File: src/rtl/frc_pkg.sv
// Shared types and constants for the function request controller.
package frc_pkg;
    localparam int FUNC_W = 2;
    localparam logic [FUNC_W-1:0] FUNC2_CODE = 2'd2;
    localparam logic [FUNC_W-1:0] FUNC_NONE  = 2'd0;
    localparam int DEBOUNCE_CYCLES_DEF = 4;
    localparam int NUM_IF = 2;

    typedef enum logic {
        IDLE   = 1'b0,
        ACTIVE = 1'b1
    } if_state_e;
endpackage

File: src/rtl/button_debouncer.sv
// Two-flop synchronizer, stable-count debouncer and rising-edge press pulse for one button.
module button_debouncer
    import frc_pkg::*;
#(
    parameter int DEBOUNCE_CYCLES = DEBOUNCE_CYCLES_DEF
) (
    input  logic clk,
    input  logic rst,
    input  logic btn,
    output logic press
);
    localparam logic [7:0] CNT_LAST = 8'(DEBOUNCE_CYCLES - 1);

    logic       sync1, sync2, db, db_q, armed;
    logic [1:0] vld_pipe;
    logic [7:0] cnt;

    always_ff @(posedge clk) begin
        if (rst) begin
            sync1    <= 1'b0;
            sync2    <= 1'b0;
            db       <= 1'b0;
            db_q     <= 1'b0;
            armed    <= 1'b0;
            vld_pipe <= '0;
            cnt      <= '0;
        end else begin
            sync1    <= btn;
            sync2    <= sync1;
            vld_pipe <= {vld_pipe[0], 1'b1};
            db_q     <= db;
            // Presses count only after a genuine low has been seen, so a button held through reset stays quiet.
            if (vld_pipe[1] && !sync2 && !db)
                armed <= 1'b1;
            if (sync2 != db) begin
                if (cnt == CNT_LAST) begin
                    db  <= sync2;
                    cnt <= '0;
                end else begin
                    cnt <= cnt + 8'd1;
                end
            end else begin
                cnt <= '0;
            end
        end
    end

    assign press = db & ~db_q & armed;
endmodule

File: src/rtl/function_request_controller.sv
// Two-interface request controller: per-interface IDLE/ACTIVE FSMs, display ownership and priority toggle.
module function_request_controller
    import frc_pkg::*;
#(
    parameter int DEBOUNCE_CYCLES = DEBOUNCE_CYCLES_DEF
) (
    input  logic              clk,
    input  logic              rst,
    input  logic              ie01_btn,
    input  logic              ie02_btn,
    input  logic [FUNC_W-1:0] ie01_func,
    input  logic [FUNC_W-1:0] ie02_func,
    input  logic              done,
    output logic              ie01_active,
    output logic              ie02_active,
    output logic [FUNC_W-1:0] ie01_code,
    output logic [FUNC_W-1:0] ie02_code,
    output logic              A,
    output logic              B,
    output logic              priorsel
);
    logic [NUM_IF-1:0]             btn, press, own, f2, act;
    logic [NUM_IF-1:0][FUNC_W-1:0] func, code;
    if_state_e                     state [NUM_IF];

    assign btn  = {ie02_btn, ie01_btn};
    assign func = {ie02_func, ie01_func};

    button_debouncer #(.DEBOUNCE_CYCLES(DEBOUNCE_CYCLES)) u_db [NUM_IF-1:0] (
        .clk   (clk),
        .rst   (rst),
        .btn   (btn),
        .press (press)
    );

    for (genvar g = 0; g < NUM_IF; g++) begin : g_dec
        assign act[g] = (state[g] == ACTIVE);
        assign f2[g]  = act[g] && (code[g] == FUNC2_CODE);
    end

    // Function-2 requests win; priorsel breaks the tie, then IE01 beats IE02.
    assign own[0] = f2[0] ? (!priorsel || !f2[1]) : (!f2[1] && act[0]);
    assign own[1] = act[1] && !own[0];

    always_ff @(posedge clk) begin
        if (rst) begin
            for (int i = 0; i < NUM_IF; i++) begin
                state[i] <= IDLE;
                code[i]  <= FUNC_NONE;
            end
            priorsel <= 1'b0;
        end else begin
            for (int i = 0; i < NUM_IF; i++) begin
                if (done && own[i]) begin
                    state[i] <= IDLE;
                    code[i]  <= FUNC_NONE;
                end else if (press[i]) begin
                    if (state[i] == IDLE) begin
                        state[i] <= ACTIVE;
                        code[i]  <= func[i];
                    end else begin
                        state[i] <= IDLE;
                        code[i]  <= FUNC_NONE;
                    end
                end
            end
            if (done && f2[0] && f2[1])
                priorsel <= ~priorsel;
        end
    end

    assign ie01_active = act[0];
    assign ie02_active = act[1];
    assign ie01_code   = code[0];
    assign ie02_code   = code[1];
    assign A           = f2[0];
    assign B           = f2[1];
endmodule

File: config.mk
export PLATFORM = ihp-sg13g2
export DESIGN_NAME = function_request_controller
export DESIGN_NICKNAME = d
export VERILOG_FILES = /design/src/rtl/frc_pkg.sv /design/src/rtl/button_debouncer.sv /design/src/rtl/function_request_controller.sv
export SDC_FILE = /design/constraint.sdc
export NUM_CORES = 1
export LEC_CHECK = 0
export ABC_AREA = 1
export BUFFER_PORTS_ARGS = -buffer_cell sg13g2_buf_2
export CAP_MARGIN = 20
export CORE_UTILIZATION = 56
export CTS_CLUSTER_DIAMETER = 60
export CTS_CLUSTER_SIZE = 8
export DETAILED_ROUTE_END_ITERATION = 12
export GPL_TIMING_DRIVEN = 0
export PLACE_DENSITY = 0.77
export SYNTH_ARGS = -nofsm -noshare
export SYNTH_HDL_FRONTEND = slang
export SYNTH_SLANG_ARGS = --single-unit
File: constraint.sdc
create_clock -name clk -period 0.95 [get_ports clk]
set_input_delay 0 -clock clk [delete_from_list [all_inputs] [get_ports clk]]
set_output_delay 0 -clock clk [all_outputs]
set_load 0.005 [all_outputs]
==> impl_metrics.ini <==
[run_status]
status = finished, violations left
violations = setup timing

[power]
powerDensity_nw_per_um2 = 768
internal_power_uw = 2410
combinationalPowerShare_pct = 2.9
peakVddDrop_mv = 4.47
sw_frac_of_total_pct = 13.9
power_frac_clock_pct = 25.1
switchingPower_uw = 388
p_leak_uw = 0.0919
seqPwrFrac_pct = 72.0

[final_layout]
final_util_pct = 76.4
layout_commonest_cell = tiehi
register_area_um2 = 1730
finalNetCount = 259
fillCellCount = 198
multi_input_area_um2 = 996
final_cells = 253
final_cell_mix = 35 x tiehi, 33 x nor2_1, 29 x dfrbpq_1
n_antenna_cell = 0
area_growth_pct = 30.0
drive_above_1_share_pct = 18.2
stdcell_area_um2 = 3650

[global_route]
grt_max_degree = 9
antenna_found_initial = 0
grt_pass1_wl_mm = 6.98
grt.total_usage_pct = 5.76
grt_pass1_vias = 1216
overflow = 0

[timing]
hold_viol = 0
setup_viol_count_final = 1
fin_setup_tns_ps = -21.5
setup_ws_ps = -21.5
relSlewSlack_pct = 92.7
drv_fanout = 0
hold_slack_ps = 18.2
fmax_mhz = 1030
period_share_pct = 102
fin_crit_ps = 972
rsz0062_at_grt = yes
drv_slew = 0
worstMarginPinSlew_ps = 183
skew_ps = 3.73

[floorplan]
core_area_um2 = 4770
die_w_um = 106
dieHeight_um = 106
core.rowCount = 18
die_area_um2 = 11200
boundaryPins = 18
start_util_pct = 58.8
nWellTaps = 0

[routing]
dr_total_vias = 1250
drt_wl_total_mm = 4.40
drc = 0
routedWlPerCell_um = 17.4
ant_nets = 0
vias_per_cell = 4.94
drt_iter0_markers = 50
drt_first_pass_iters = 4

[logic_synthesis]
yosysUniqueCellTypes = 21
syn_inst = 164
yosysWarningCount = 1
yosys_most_used_dff = dfrbpq_1
synth_seq_cells = 35
syn_avg_cell_area_um2 = 17.1
synth_seq_area_share_pct = 61.2
syn_area_um2 = 2800

[job]
cap_violations = 0

[placement]
placed_area_um2 = 3210
io_buffers = 17
placedCellCount = 216
gp_congestion = 0.453
hpwl_mm = 3.00

[worst_setup_path]
critPathSlowestCell = dfrbpq_2
crit_path_max_fanout = 5
slowest_delay_ps = 200
worstReg2RegStart = u_db[0].cnt[1]
critPathCaptureType = flop
crit_top_cell = nand3_1
critical_path.startpoint_type = flop
critPathTopFamily = simple AND/OR/NAND/NOR gates
path_cells = nand3_1, nor3_2, nand3_1, nand2_1, nor2b_2
cp-startpoint = u_db[0].cnt[1]
path_class = reg -> reg
crit_arrival_ps = 1070
crit_required_ps = 1050
critPathBufInv = 0

[clock_tree]
cts.htree.levels = 3
clock_latency_ps = 210
cts_num_sinks = 35
cts_tree = built
clock_tree.root_cell = buf_4
clk_pin_slew_ps = 40
clockBufferDepth = 2
cts_made_buffers = 9

[min_path]
hold_class = in -> reg
hp-start = rst
-- state kept, by name, indices dropped and copies added (netlist names) --
register	flops
u_db.db	2
u_db.vld_pipe	2
u_db.sync2	2
state	2
u_db.sync1	2
u_db.armed	2
ie01_code	2
u_db.db_q	2
priorsel	1
u_db.cnt	16
ie02_code	2
-- power by group through the flow --
stage | combinational (uW) | sequential (uW) | clock, uW
after detailed placement | 54.5 | 2040 | 0
after CTS | 74.2 | 2020 | 719
after floorplan | 35.6 | 2040 | 0
after global routing | 92.0 | 2020 | 782
after global placement | 51.6 | 2040 | 0
final | 81.0 | 2020 | 703
-- through the flow --
step	setup WS (ps)	total power, uW
finish	-21.5	2800
global route	-92.2	2890
CTS	-9.28	2810
detailed placement	7.66	2090
global placement	57.6	2090
floorplan	137	2070
-- Yosys cell counts, types with 2 or more instances --
cell type | count | area [um^2]
a21oi_1 | 4 | 36.3
a22oi_1 | 4 | 43.4
and2_1 | 2 | 18.1
dfrbpq_1 | 35 | 1710
inv_1 | 16 | 87.1
inv_2 | 2 | 14.5
nand2_1 | 13 | 94.3
nand2b_1 | 2 | 18.1
nand3_1 | 7 | 63.5
nand3b_1 | 5 | 63.5
nand4_1 | 2 | 21.8
nor2_1 | 34 | 247
nor2b_1 | 11 | 99.8
nor2b_2 | 2 | 25.4
nor3_1 | 12 | 109
nor3_2 | 2 | 32.7
o21ai_1 | 5 | 45.4
xor2_1 | 3 | 43.5
-- tightest hold or removal path, stage by stage --
cell and delay (ps):
buf_2 70, buf_1 90, nor2b_1 40
-- metal layers --
layer	wire length [um]	part of all wire (%)	vias up	GRT usage, %
Metal1	-	-	695	-
Metal2	2610	59	541	15.9
Metal3	1750	40	14	8.11
Metal4	42	0.95	0	0
Metal5	0	0	-	0
-- final timing paths --
kind | slack (ps) | cells past startpoint | to
worst max register to register | -20 | 5 | u_db[0].cnt[7]
worst min register to register | 260 | 1 | u_db[0].sync2
worst min-delay path | 20 | 3 | u_db[0].db_q
worst max-delay path | -20 | 5 | u_db[0].cnt[7]
-- final cells by class --
cell class                      instances  share of cell area [%]
Clock inverter                          5                   0.747
Buffer                                  1                   0.199
Clock buffer                            9                    3.58
Tie cell                               35                    6.97
Sequential cell                        35                    47.3
Inverter                               18                    2.84
Timing Repair Buffer                   41                    11.0
Multi-Input combinational cell        109                    27.3
-- logic make-up after synthesis --
group	Yosys count	synth area share [%]
AND/OR/NAND/NOR	93	28.7
other	1	0.259
flip-flops	35	61.2
AO/OA/AOI/OAI	13	4.46
buffers and inverters	19	3.88
XOR/XNOR	3	1.55
-- timing repair --
item | CTS | global route
hold endpoints to repair | 8 | 0
resized for setup | 2 | 11
cloned | 0 | 0
setup buffers | 2 | 13
hold buffers | 8 | 0
setup endpoints to repair | 1 | 17
pin swaps | 3 | 9
No activity file was read; power rests on OpenSTA's default activity.
